$ cat src/rtl/fetch_pkg.sv
// Shared types and constants for the instruction fetch unit.
package fetch_pkg;

  typedef enum logic [2:0] {
    IDLE,
    WAIT,
    HOLD,
    ADVANCE,
    DRAIN,
    FAULT
  } fetch_state_e;

  localparam logic [1:0] FC_NONE     = 2'b00;
  localparam logic [1:0] FC_MISALIGN = 2'b01;
  localparam logic [1:0] FC_MEMERR   = 2'b10;
  localparam logic [1:0] FC_TIMEOUT  = 2'b11;

  // Decode substitutes this (addi x0,x0,0) whenever instr_valid is low.
  localparam logic [31:0] INSTR_NOP = 32'h0000_0013;

  function automatic int unsigned timer_width(input int unsigned max_count);
    return $clog2(max_count + 1);
  endfunction

endpackage

$ cat src/rtl/fetch_watchdog.sv
// Saturating cycle timer that bounds how long a memory request may stay outstanding.
module fetch_watchdog
  import fetch_pkg::*;
#(
  parameter int unsigned TIMEOUT_CYCLES = 255
) (
  input  logic clk,
  input  logic reset,
  input  logic clear,
  input  logic enable,
  output logic expired
);

  localparam int unsigned CNT_W = timer_width(TIMEOUT_CYCLES);
  localparam logic [CNT_W-1:0] LIMIT = CNT_W'(TIMEOUT_CYCLES);
  localparam logic [CNT_W-1:0] LAST  = CNT_W'(TIMEOUT_CYCLES - 1);

  logic [CNT_W-1:0] count;

  always_ff @(posedge clk or negedge reset) begin
    if (!reset) begin
      count <= '0;
    end else if (clear) begin
      count <= '0;
    end else if (enable && (count != LIMIT)) begin
      count <= count + CNT_W'(1);
    end
  end

  // Fires in the cycle whose increment makes the count reach the limit.
  assign expired = enable && (count >= LAST);

endmodule

$ cat src/rtl/instr_fetch_unit.sv
// Fetches one instruction per PC value over a req/rvalid memory port and hands it
// to decode over valid/ready, pulsing pc_advance after each accepted instruction.
module instr_fetch_unit
  import fetch_pkg::*;
#(
  parameter int unsigned ADDR_W         = 64,
  parameter int unsigned INSTR_W        = 32,
  parameter int unsigned TIMEOUT_CYCLES = 255
) (
  input  logic               clk,
  input  logic               reset,
  input  logic [ADDR_W-1:0]  pc_in,
  input  logic               fetch_en,
  input  logic               flush,
  output logic               imem_req,
  output logic [ADDR_W-1:0]  imem_addr,
  input  logic               imem_rvalid,
  input  logic [INSTR_W-1:0] imem_rdata,
  input  logic               imem_err,
  output logic               instr_valid,
  output logic [INSTR_W-1:0] instr,
  output logic [ADDR_W-1:0]  instr_pc,
  input  logic               instr_ready,
  output logic               pc_advance,
  output logic               fault,
  output logic [1:0]         fault_cause
);

  fetch_state_e state;

  logic pc_aligned;
  logic tmr_clear;
  logic tmr_en;
  logic tmr_expired;

  assign pc_aligned = (pc_in[1:0] == 2'b00);

  // Restart the timer when a request is launched and again when a flush
  // turns the outstanding request into a drain.
  always_comb begin
    tmr_clear = 1'b0;
    if ((state == IDLE) && !flush && fetch_en && pc_aligned) begin
      tmr_clear = 1'b1;
    end
    if ((state == WAIT) && flush && !imem_rvalid) begin
      tmr_clear = 1'b1;
    end
  end

  assign tmr_en = (state == WAIT) || (state == DRAIN);

  fetch_watchdog #(
    .TIMEOUT_CYCLES(TIMEOUT_CYCLES)
  ) u_watchdog (
    .clk    (clk),
    .reset  (reset),
    .clear  (tmr_clear),
    .enable (tmr_en),
    .expired(tmr_expired)
  );

  always_ff @(posedge clk or negedge reset) begin
    if (!reset) begin
      state       <= IDLE;
      imem_req    <= 1'b0;
      imem_addr   <= '0;
      instr_valid <= 1'b0;
      instr       <= '0;
      instr_pc    <= '0;
      pc_advance  <= 1'b0;
      fault       <= 1'b0;
      fault_cause <= FC_NONE;
    end else begin
      pc_advance <= 1'b0;
      // Flush outranks everything; only WAIT and DRAIN must account for a live request.
      if (flush && (state != WAIT) && (state != DRAIN)) begin
        state       <= IDLE;
        imem_req    <= 1'b0;
        instr_valid <= 1'b0;
        fault       <= 1'b0;
        fault_cause <= FC_NONE;
      end else begin
        case (state)
          IDLE: begin
            if (fetch_en) begin
              if (!pc_aligned) begin
                state       <= FAULT;
                fault       <= 1'b1;
                fault_cause <= FC_MISALIGN;
              end else begin
                imem_addr <= pc_in;
                imem_req  <= 1'b1;
                state     <= WAIT;
              end
            end
          end
          WAIT: begin
            if (flush) begin
              imem_req <= 1'b0;
              state    <= imem_rvalid ? IDLE : DRAIN;
            end else if (imem_rvalid) begin
              imem_req <= 1'b0;
              if (imem_err) begin
                state       <= FAULT;
                fault       <= 1'b1;
                fault_cause <= FC_MEMERR;
              end else begin
                instr       <= imem_rdata;
                instr_pc    <= imem_addr;
                instr_valid <= 1'b1;
                state       <= HOLD;
              end
            end else if (tmr_expired) begin
              imem_req    <= 1'b0;
              state       <= FAULT;
              fault       <= 1'b1;
              fault_cause <= FC_TIMEOUT;
            end
          end
          HOLD: begin
            if (instr_ready) begin
              instr_valid <= 1'b0;
              pc_advance  <= 1'b1;
              state       <= ADVANCE;
            end
          end
          ADVANCE: begin
            state <= IDLE;
          end
          DRAIN: begin
            // A silent memory cannot be blamed for a request we cancelled.
            if (imem_rvalid || tmr_expired) begin
              state <= IDLE;
            end
          end
          FAULT: begin
            state <= FAULT;
          end
          default: begin
            state <= IDLE;
          end
        endcase
      end
    end
  end

endmodule

$ cat config.mk
export PLATFORM = asap7
export DESIGN_NAME = instr_fetch_unit
export DESIGN_NICKNAME = d
export VERILOG_FILES = /design/src/rtl/fetch_pkg.sv /design/src/rtl/fetch_watchdog.sv /design/src/rtl/instr_fetch_unit.sv
export SDC_FILE = /design/constraint.sdc
export NUM_CORES = 1
export LEC_CHECK = 0
export BUFFER_PORTS_ARGS = -buffer_cell BUFx2_ASAP7_75t_R
export CAP_MARGIN = 30
export CORE_ASPECT_RATIO = 2
export CORE_MARGIN = 1
export CORE_UTILIZATION = 57
export CORNER = BC
export CTS_CLUSTER_DIAMETER = 40
export DETAILED_ROUTE_END_ITERATION = 16
export PLACE_DENSITY = 0.89
export SKIP_CTS_REPAIR_TIMING = 1
export SLEW_MARGIN = 5
export SYNTH_ARGS = -nofsm -noshare
export SYNTH_HDL_FRONTEND = slang
export SYNTH_HIERARCHICAL = 1
export SYNTH_MINIMUM_KEEP_SIZE = 0
export SYNTH_SLANG_ARGS = --single-unit
$ cat constraint.sdc
# times in ps, capacitances in fF
create_clock -name clk -period 501 [get_ports clk]
set_input_delay 125.25 -clock clk [delete_from_list [all_inputs] [get_ports clk]]
set_output_delay 125.25 -clock clk [all_outputs]
set_load 5 [all_outputs]
==> summary.log, run 1 <==
qor: run_status.status finished clean
qor: global_route.first_global_vias 7994
qor: power_and_ir_drop.ir_drop 7590 uV
qor: timing.unrepaired_setup_endpoints_after_global_routing false
qor: clock_network.clk-insertion-delay-late 65 ps
qor: clock_network.htreeDepth 4
qor: timing.worst_clock_skew 4.94 ps
qor: drt.dr_total_vias 8287
qor: timing.worst-slew-pin-transition 183 ps
qor: cells_and_area.syn_to_final_growth 29.5%
qor: synthesis.post_synth_main_area_contributors DFFASRHQNx1, AO21x1, INVx1
qor: floorplan.design.die.area 269 um^2
qor: global_route.grt-ovfl-total 0
qor: cells_and_area.layout.cells.most_common_list BUFx2, INVx1, DFFASRHQNx1, TIEHIx1, AO21x1
qor: synthesis.yosysWarningCount 33
qor: drt.drt_drc_violations_left 0
qor: synthesis.ys_types 36
qor: drt.routedLengthm2 705 um
qor: cells_and_area.multi_input_gate_area 37.1 um^2
qor: floorplan.coreArea 201 um^2
qor: global_route.grt_util_all_layers 11.3%
qor: worst_setup_path.critical_path.max_fanout 58
qor: drt.count_of_tritonroute_iterations_in_the_first_routing_pass 4
qor: drt.detail-route-antenna-nets 0
qor: worst_setup_path.criticalPathCategory reg -> reg
qor: floorplan.die_h 22.2 um
qor: drt.m4_length 289 um
qor: power_and_ir_drop.design_power_total 3.02 mW
qor: clock_network.inserted_clock_buffers 17
qor: timing.tns 0 ps
qor: clock_network.cts_max_path_buffers 2
qor: timing.max_slew_margin 42.9%
qor: drt.drt_first_iter_violations 154
qor: worst_setup_path.crit_arrival 381 ps
qor: cells_and_area.final_nets 1335
qor: synthesis.postSynthAreaPerCell 0.146 um^2
qor: cells_and_area.final_layout_size_suffix_gt1_share 35.4%
qor: worst_setup_path.critPathLaunch state[1]
qor: power_and_ir_drop.total_leakage_power 68.7 nW
qor: place.place.port_buffers 268
qor: place.dp_hpwl 1.92 mm
qor: power_and_ir_drop.power_density 20000 nW/um^2
qor: timing.hold_violations 0
qor: place.pre_cts_ws 154 ps
qor: floorplan.rows 74
qor: cells_and_area.nFillCells 955
qor: drt.totalWireLength 2.44 mm
qor: floorplan.initial_cell_density_of_the_core 58.1%
qor: drt.post_drt_via_cell_ratio 5.95
qor: synthesis.yosys.area.top_type DFFASRHQNx1
qor: worst_hold_path.hold_path_startpoint imem_req
qor: cells_and_area.sequential_cell_area 67.1 um^2
qor: drt.wl_m3 1.27 mm
qor: timing.post-route-period-util 64.8%
qor: worst_setup_path.startpoint_class register
qor: global_route.maximum_number_of_pins_on_one_net_before_global_route_repair 59
qor: cells_and_area.antenna_cells 0
qor: timing.final_max_slew_viol_count 0
qor: clock_network.path_clk_slew 12 ps
qor: synthesis.synthesis.instances 796
qor: timing.setup_violations 0
qor: worst_setup_path.cp-end-kind register
qor: synthesis.netlist_area 117 um^2
qor: drt.wire_per_inst 1.75 um
qor: worst_setup_path.timing.rr.start state[1]
qor: clock_network.cts_tree built
qor: clock_network.clock_sinks 177
qor: timing.crit_path_time_final 325 ps
qor: synthesis.fraction_of_the_yosys_area_taken_by_sequential_cells 57.6%
qor: worst_setup_path.crit_required 557 ps
qor: floorplan.die_w 12.1 um
qor: synthesis.postSynth.topFlopCell DFFASRHQNx1
qor: floorplan.design.portCount 269
qor: synthesis.yosysTopAreaCellShare 57.6%
qor: synthesis.ys_ff_latch 177
qor: timing.fmax 3.08 GHz
qor: place.place.gp.congestion 0.563
qor: flow_run.max_cap_viol_count 0
qor: clock_network.library_cell_used_as_clock_root_buffer BUFx4
qor: cells_and_area.final_common_cell BUFx2
qor: timing.final.setup.worst_slack 176 ps
qor: synthesis.fraction_of_registers_with_async_set_reset 100%
qor: worst_hold_path.hold_crit_path_type reg -> reg
qor: global_route.grt_first_pass_wirelength 3.90 mm
-- worst max-delay path: stages (launching register included) --
cell	delay, ps
DFFASRHQNx1	72
INVx1	27
OR3x2	38
NOR2x2	45
BUFx6f	35
NOR2x1	17
AO21x1	19
-- where the power goes --
part | switching, mW | leakage [nW] | internal (mW)
clock | 0.195 | 4.94 | 0.276
sequential | 0.197 | 20.6 | 0.928
combinational | 0.837 | 43.2 | 0.589
-- kinds of logic after synthesis --
logic type / Yosys count / synth area share, %
compound gates: 196 / 16.1
other cells: 2 / 0.0751
flops: 177 / 57.6
simple gates: 202 / 15.5
xor+xnor: 1 / 0.138
buf+inv: 218 / 10.6
-- cell usage after synthesis (2+ instances only) --
cell	n
AND2x2	38
AND3x1	4
AND4x1	2
AO21x1	105
AO32x1	2
BUFx12f	3
BUFx2	6
BUFx3	17
BUFx4f	3
BUFx6f	9
DFFASRHQNx1	177
INVx1	178
NAND2x1	66
NOR2x1	72
OA211x2	7
OA21x2	74
OAI21x1	3
OR3x1	6
OR4x1	5
OR5x1	2
TIEHIx1	2
-- stage by stage --
stage | util (%) | hold WS [ps] | instance area, um^2 | std cells
after floorplan | - | 37.5 | 124 | 971
after global placement | 72.3 | 39.3 | 145 | 1360
after detailed placement | 72.4 | 38.5 | 145 | 1361
after CTS | 75.2 | 39.1 | 151 | 1393
after global routing | 75.2 | 40.3 | 151 | 1393
final | 75.2 | 38.9 | 151 | 1393
-- layout make-up --
| cell class | count | share of cell area (%) |
|---|---|---|
| multi-input cells | 399 | 24.6 |
| clock inverters | 5 | 0.435 |
| well taps | 148 | 2.86 |
| inverters | 180 | 5.25 |
| flip-flops and latches | 177 | 44.5 |
| repair buffers | 280 | 14.0 |
| tie cells | 177 | 5.13 |
| clock buffers | 27 | 3.27 |
-- sequential cells by signal (all words and copies together), names as in the netlist --
| name | flops |
|---|---|
| fault | 1 |
| fault_cause | 2 |
| imem_addr | 64 |
| imem_req | 1 |
| instr | 32 |
| instr_pc | 64 |
| instr_valid | 1 |
| pc_advance | 1 |
| state | 3 |
| u_watchdog/count | 8 |
-- layer usage --
layer	part of all wire (%)	GRT usage, %	vias up
M1	-	-	3122
M2	29	21.1	4346
M3	52	24.5	648
M4	12	4.81	171
M5	7.0	4.94	0
M6	0	0	0
M7	0	0	-
-- path summary, 6_finish.rpt --
check | endpoint | slack (ps) | cells after the start
max | imem_addr[37] | 176 | 6
min | imem_req | 39 | 1
max reg2reg | imem_addr[37] | 176 | 6
min reg2reg | imem_req | 39 | 1
max in group asynchronous | u_watchdog/count[7] | 316 | 3
min in group asynchronous | imem_req | 64 | 1
Note: power is estimated with default switching activity, not from simulation.
==> inputs of run 2 (changes only) <==
- CORE_UTILIZATION: 57 -> 48
- PLACE_DENSITY: 0.89 -> 0.8
- clock period: 501 -> 280 ps (I/O delays scaled with it)
==> summary.log, run 2 (synthesis results as in run 1) <==
qor: timing.tns 0 ps [unchanged]
qor: floorplan.die_h 24.0 um [+8.2%]
qor: floorplan.design.die.area 313 um^2 [+16%]
qor: clock_network.inserted_clock_buffers 17 [unchanged]
qor: timing.worst_clock_skew 7.51 ps [+2.57 ps]
qor: floorplan.design.portCount 269 [unchanged]
qor: drt.dr_total_vias 8282 [-0.060%]
qor: timing.hold_violations 0 [unchanged]
qor: worst_setup_path.timing.reg2reg.worst_path_depth 9 [+3]
qor: cells_and_area.final_common_cell BUFx2
qor: timing.fmax 3.95 GHz [+28%]
qor: run_status.status finished clean
qor: global_route.most_used_layer_global_route M3
qor: drt.count_of_tritonroute_iterations_in_the_first_routing_pass 4 [unchanged]
qor: floorplan.rows 81 [+9.5%]
qor: cells_and_area.syn_to_final_growth 31.7%
qor: worst_setup_path.cpPeakStageDelay 55 ps [-17 ps]
qor: global_route.grt_first_pass_wirelength 3.98 mm [+2.1%]
qor: clock_network.cts_tree built
qor: power_and_ir_drop.total_leakage_power 71.4 nW [+3.9%]
qor: timing.post-route-period-util 90.4% [+26 points]
qor: cells_and_area.finalNonFillerCells 1421 [+2.0%]
qor: drt.drt_drc_violations_left 0 [unchanged]
qor: drt.detail-route-antenna-nets 0 [unchanged]
qor: timing.max_slew_margin 59.0% [+16 points]
qor: place.pre_cts_ws 34.1 ps [-119 ps]
qor: worst_setup_path.crit_required 326 ps [-231 ps]
qor: cells_and_area.final_layout_size_suffix_gt1_share 36.1% [+0.72 points]
qor: global_route.use_m2 19.1% [-2.0 points]
qor: cells_and_area.antenna_cells 0 [unchanged]
qor: power_and_ir_drop.power_density 36500 nW/um^2 [+82%]
qor: worst_hold_path.worstHoldPathCells 2 [+1]
qor: drt.post_drt_via_cell_ratio 5.83 [-2.0%]
qor: worst_setup_path.crit_path_top_delay_cell DFFASRHQNx1
qor: place.placedCellCount 1390 [+2.1%]
qor: clock_network.clock_sinks 177 [unchanged]
qor: worst_setup_path.critPathLaunch u_watchdog/count[4]
qor: timing.worst-slew-pin-transition 131 ps [-51.6 ps]
qor: worst_setup_path.crit_arrival 299 ps [-82 ps]
qor: floorplan.coreArea 240 um^2 [+19%]
qor: floorplan.die_w 13.0 um [+7.5%]
qor: global_route.maximum_number_of_pins_on_one_net_before_global_route_repair 56 [-5.1%]
qor: worst_setup_path.startpoint_class register
qor: place.dp_hpwl 1.98 mm [+3.2%]
qor: clock_network.clk-insertion-delay-late 62 ps [-3 ps]
qor: worst_hold_path.hold_path_startpoint instr_ready
qor: worst_setup_path.crit_path_cell_trace OR3x1 > OR4x1 > OR3x1 > INVx1 > OR2x2 > OR5x1 > OA211x2 > AO32x1 > AND2x2
qor: worst_setup_path.crit_path_frequent_cell OR3x1
qor: worst_setup_path.ff_to_ff_setup_slack 27 ps [-149 ps]
qor: global_route.m3_usage 21.2% [-3.4 points]
qor: worst_setup_path.critical_path.max_fanout 5 [-91%]
qor: power_and_ir_drop.ir_drop 17600 uV [+130%]
qor: clock_network.cts_max_path_buffers 2 [unchanged]
qor: global_route.grt_util_all_layers 10.0% [-1.3 points]
qor: drt.totalWireLength 2.51 mm [+3.2%]
qor: clock_network.htreeDepth 4 [unchanged]
qor: timing.worst_hold_slack 19.6 ps [-19.4 ps]
qor: cells_and_area.top_regs imem_addr: 64 flops, instr_pc: 64 flops, instr: 32 flops
qor: drt.wire_per_inst 1.77 um [+1.1%]
qor: cells_and_area.final_nets 1350 [+1.1%]
qor: place.place.gp.congestion 0.554 [-1.5%]
qor: global_route.first_global_vias 7919 [-0.94%]
qor: clock_network.path_clk_slew 14 ps [about the same]
qor: clock_network.library_cell_used_as_clock_root_buffer BUFx8
qor: timing.setup_violations 0 [unchanged]
qor: drt.drt_first_iter_violations 133 [-14%]
qor: timing.unrepaired_setup_endpoints_after_global_routing false
qor: flow_run.max_cap_viol_count 0 [unchanged]
qor: worst_setup_path.timing.rr.start u_watchdog/count[4]
qor: worst_hold_path.hold_crit_path_type in -> reg
qor: timing.crit_path_time_final 253 ps [-71.6 ps]
qor: global_route.use_m4 4.71% [-0.095 points]
qor: timing.final_max_slew_viol_count 0 [unchanged]
qor: place.place.port_buffers 268 [unchanged]
qor: timing.final.setup.worst_slack 27.0 ps [-149 ps]
qor: global_route.grt-ovfl-total 0 [unchanged]
qor: worst_setup_path.cp-end-kind register
qor: floorplan.initial_cell_density_of_the_core 48.6% [-9.5 points]
qor: cells_and_area.layout.cells.most_common_list BUFx2, INVx1, DFFASRHQNx1, TIEHIx1, AO21x1
qor: worst_setup_path.criticalPathCategory reg -> reg
==> run 2: final timing paths <==
path                                  to
max                             state[0]
min reg2reg                     imem_req
min                           pc_advance
max reg2reg                     state[0]
min in group asynchronous   instr_pc[56]
max in group asynchronous  imem_addr[22]
==> run 2: power breakdown <==
part	internal [mW]	switching, mW	leakage, nW
Sequential	1.66	0.340	20.6
Combinational	1.06	1.51	44.3
Clock	0.616	0.412	6.54
Total	3.34	2.26	71.4
==> run 2: metrics by stage <==
stage	total power, mW	util, %	cell area (um^2)
2_1_floorplan	3.86	-	124
3_3_place_gp	4.57	61.2	147
3_5_place_dp	4.60	61.2	147
4_1_cts	5.63	64.1	154
5_1_grt	5.76	64.1	154
6_report	5.60	64.1	154
==> run 2: worst max-delay path, delay by kind of cell (launching register included) <==
| family | cells | cell delay [ps] |
|---|---|---|
| buffers and inverters | 1 | 12 |
| flip-flops | 1 | 55 |
| AND/OR/NAND/NOR | 6 | 132 |
| AO/OA/AOI/OAI | 2 | 39 |
==> run 2: cell type report <==
type                    instances  area (um^2)
fillers                      1227         86.2
flip-flops and latches        177         67.1
multi-input cells             399         37.1
repair buffers                295         22.2
inverters                     180         7.93
tie cells                     177         7.74
clock buffers                  21         5.86
well taps                     162         4.72
clock inverters                10        0.919
==> run 2: layer usage <==
layer	wire length, um	up-vias
M1	-	3151
M2	790	4408
M3	1290	585
M4	296	138
M5	140	0
M6	0	0
M7	0	-
==> inputs of run 3 (changes only) <==
- CORE_ASPECT_RATIO: 2 -> 1.25
- CTS_CLUSTER_SIZE: unset -> 40
==> summary.log, run 3 (synthesis results as in run 1) <==
qor: timing.crit_path_time_final 250 ps [-2.60 ps]
qor: clock_network.library_cell_used_as_clock_root_buffer BUFx4
qor: power_and_ir_drop.power.internal 3.12 mW [-6.6%]
qor: timing.final.setup.worst_slack 29.6 ps [+2.60 ps]
qor: global_route.grt_first_pass_wirelength 3.87 mm [-2.7%]
qor: worst_setup_path.crit_path_cell_trace OR3x1 > OR4x1 > OR3x1 > INVx1 > OR2x2 > OR5x1 > OA211x2 > AO32x1 > AND2x2
qor: power_and_ir_drop.p_comb_share 48.2% [+2.3 points]
qor: clock_network.cts_max_path_buffers 2 [unchanged]
qor: timing.post-route-period-util 89.4% [-0.93 points]
qor: power_and_ir_drop.total_leakage_power 69.0 nW [-3.3%]
qor: power_and_ir_drop.clock_power_share 14.1% [-4.3 points]
qor: global_route.first_global_vias 7839 [-1.0%]
qor: floorplan.coreArea 240 um^2 [about the same]
qor: timing.tns 0 ps [unchanged]
qor: cells_and_area.layout.core_utilization 62.6% [-1.4 points]
qor: cells_and_area.syn_to_final_growth 28.9%
qor: worst_setup_path.crit_required 328 ps [+2 ps]
qor: cells_and_area.final_common_cell BUFx2
qor: drt.dr_total_vias 8308 [+0.31%]
qor: power_and_ir_drop.power_density 35300 nW/um^2 [-3.0%]
qor: global_route.grt-ovfl-total 0 [unchanged]
qor: cells_and_area.antenna_cells 0 [unchanged]
qor: drt.detail-route-antenna-nets 0 [unchanged]
qor: clock_network.htreeDepth 4 [unchanged]
qor: timing.unrepaired_setup_endpoints_after_global_routing false
qor: worst_setup_path.cpPeakStageDelay 54 ps [about the same]
qor: place.place.gp.congestion 0.563 [+1.6%]
qor: worst_setup_path.cp-end-kind register
qor: timing.hold_violations 0 [unchanged]
qor: clock_network.path_clk_slew 14 ps [about the same]
qor: worst_setup_path.crit_arrival 298 ps [about the same]
qor: cells_and_area.layout.cells.most_common_list BUFx2, INVx1, DFFASRHQNx1, TIEHIx1, AO21x1
qor: timing.fmax 3.99 GHz [+1.0%]
qor: cells_and_area.final_nets 1345 [-0.37%]
qor: timing.max_slew_margin 72.0% [+13 points]
qor: power_and_ir_drop.net-switching-power 2.19 mW [-3.0%]
qor: floorplan.design.portCount 269 [unchanged]
qor: global_route.grt_util_all_layers 9.88% [-0.12 points]
qor: floorplan.initial_cell_density_of_the_core 48.6% [about the same]
qor: place.place.port_buffers 268 [unchanged]
qor: timing.setup_violations 0 [unchanged]
qor: worst_setup_path.crit_path_top_delay_cell DFFASRHQNx1
qor: global_route.maximum_number_of_pins_on_one_net_before_global_route_repair 58 [+3.6%]
qor: timing.final_max_slew_viol_count 0 [unchanged]
qor: clock_network.inserted_clock_buffers 17 [unchanged]
qor: floorplan.die_h 19.4 um [-19%]
qor: worst_hold_path.hold_crit_path_type in -> async
qor: worst_setup_path.crit_path_frequent_cell OR3x1
qor: power_and_ir_drop.pwr-share-seq 37.7% [+1.9 points]
qor: place.pre_cts_ws 37.6 ps [+3.52 ps]
qor: drt.drt_first_iter_violations 221 [+66%]
qor: timing.worst-slew-pin-transition 89.5 ps [-41.6 ps]
qor: cells_and_area.top_regs imem_addr: 64 flops, instr_pc: 64 flops, instr: 32 flops
qor: drt.totalWireLength 2.46 mm [-2.0%]
qor: worst_setup_path.critical_path.max_fanout 5 [unchanged]
qor: cells_and_area.final_layout_size_suffix_gt1_share 35.8% [-0.36 points]
qor: worst_setup_path.startpoint_class register
qor: place.dp_hpwl 1.92 mm [-2.9%]
qor: drt.post_drt_via_cell_ratio 6.02 [+3.3%]
qor: drt.wire_per_inst 1.78 um [+0.88%]
qor: flow_run.max_cap_viol_count 0 [unchanged]
qor: clock_network.clock_sinks 177 [unchanged]
qor: drt.count_of_tritonroute_iterations_in_the_first_routing_pass 4 [unchanged]
qor: worst_setup_path.criticalPathCategory reg -> reg
qor: clock_network.clk-insertion-delay-late 63 ps [about the same]
qor: drt.drt_drc_violations_left 0 [unchanged]
qor: floorplan.rows 64 [-21%]
qor: floorplan.die_w 15.9 um [+22%]
qor: power_and_ir_drop.ir_drop 7790 uV [-56%]
qor: timing.worst_clock_skew 3.81 ps [-3.70 ps]
qor: power_and_ir_drop.netSwitchingFraction 41.2% [+0.92 points]
qor: timing.worst_hold_slack 11.9 ps [-7.63 ps]
qor: floorplan.design.die.area 310 um^2 [-1.1%]
qor: clock_network.cts_tree built
qor: run_status.status finished clean
[run 3: cell count changes in the layout (fill, tap and decap cells not counted), moves of 2 or more]
cell / change
INVx3: +2
INVx5: -5
BUFx10: +16
INVx4: +2
BUFx3: -5
BUFx16f: -16
[run 3: per-layer routing]
| metal | global-route usage (%) | wire, um | vias to the layer above |
|---|---|---|---|
| M1 | - | - | 3139 |
| M2 | 20.3 | 757 | 4379 |
| M3 | 19.5 | 1210 | 596 |
| M4 | 3.91 | 300 | 194 |
| M5 | 5.21 | 194 | 0 |
| M6 | 0 | 0 | 0 |
| M7 | 0 | 0 | - |
[run 3: power groups by stage]
stage | clock network [mW] | registers, mW | logic [mW]
4_1_cts | 0.755 | 2.00 | 2.58
2_1_floorplan | 0 | 1.98 | 1.88
3_5_place_dp | 0 | 2.02 | 2.57
3_3_place_gp | 0 | 2.01 | 2.55
5_1_grt | 0.783 | 2.03 | 2.66
6_report | 0.749 | 2.00 | 2.56
[run 3: critical path: cells and delay by family, from the launching register on]
kind                   cells  cell delay, ps
AND/OR/NAND/NOR            6             130
AO/OA/AOI/OAI              2              38
flip-flops                 1              54
buffers and inverters      1              11
[run 3: layout make-up]
cell class	count	area [um^2]
clock buffers	20	3.85
clock inverters	9	0.729
fillers	1277	89.6
inverters	180	7.93
multi-input cells	399	37.1
flip-flops and latches	177	67.1
well taps	128	3.73
tie cells	177	7.74
repair buffers	290	22.1
[run 3: stage by stage]
step | power [mW] | area, um^2 | std cells
3_5_place_dp | 4.59 | 146 | 1351
3_3_place_gp | 4.56 | 146 | 1351
2_1_floorplan | 3.86 | 124 | 971
5_1_grt | 5.47 | 150 | 1380
4_1_cts | 5.33 | 150 | 1380
6_report | 5.31 | 150 | 1380
[run 3: path summary, 6_finish.rpt]
check                                          from           end  slack (ps)  depth (start not counted)
worst max-delay path            u_watchdog/count[4]      state[0]          30                          9
worst min-delay path                          reset  instr_pc[54]          12                          1
worst max register to register  u_watchdog/count[4]      state[0]          30                          9
worst min register to register             imem_req      imem_req          40                          1
max in group asynchronous                     reset      instr[5]         183                          2
min in group clk                        instr_ready    pc_advance          18                          2
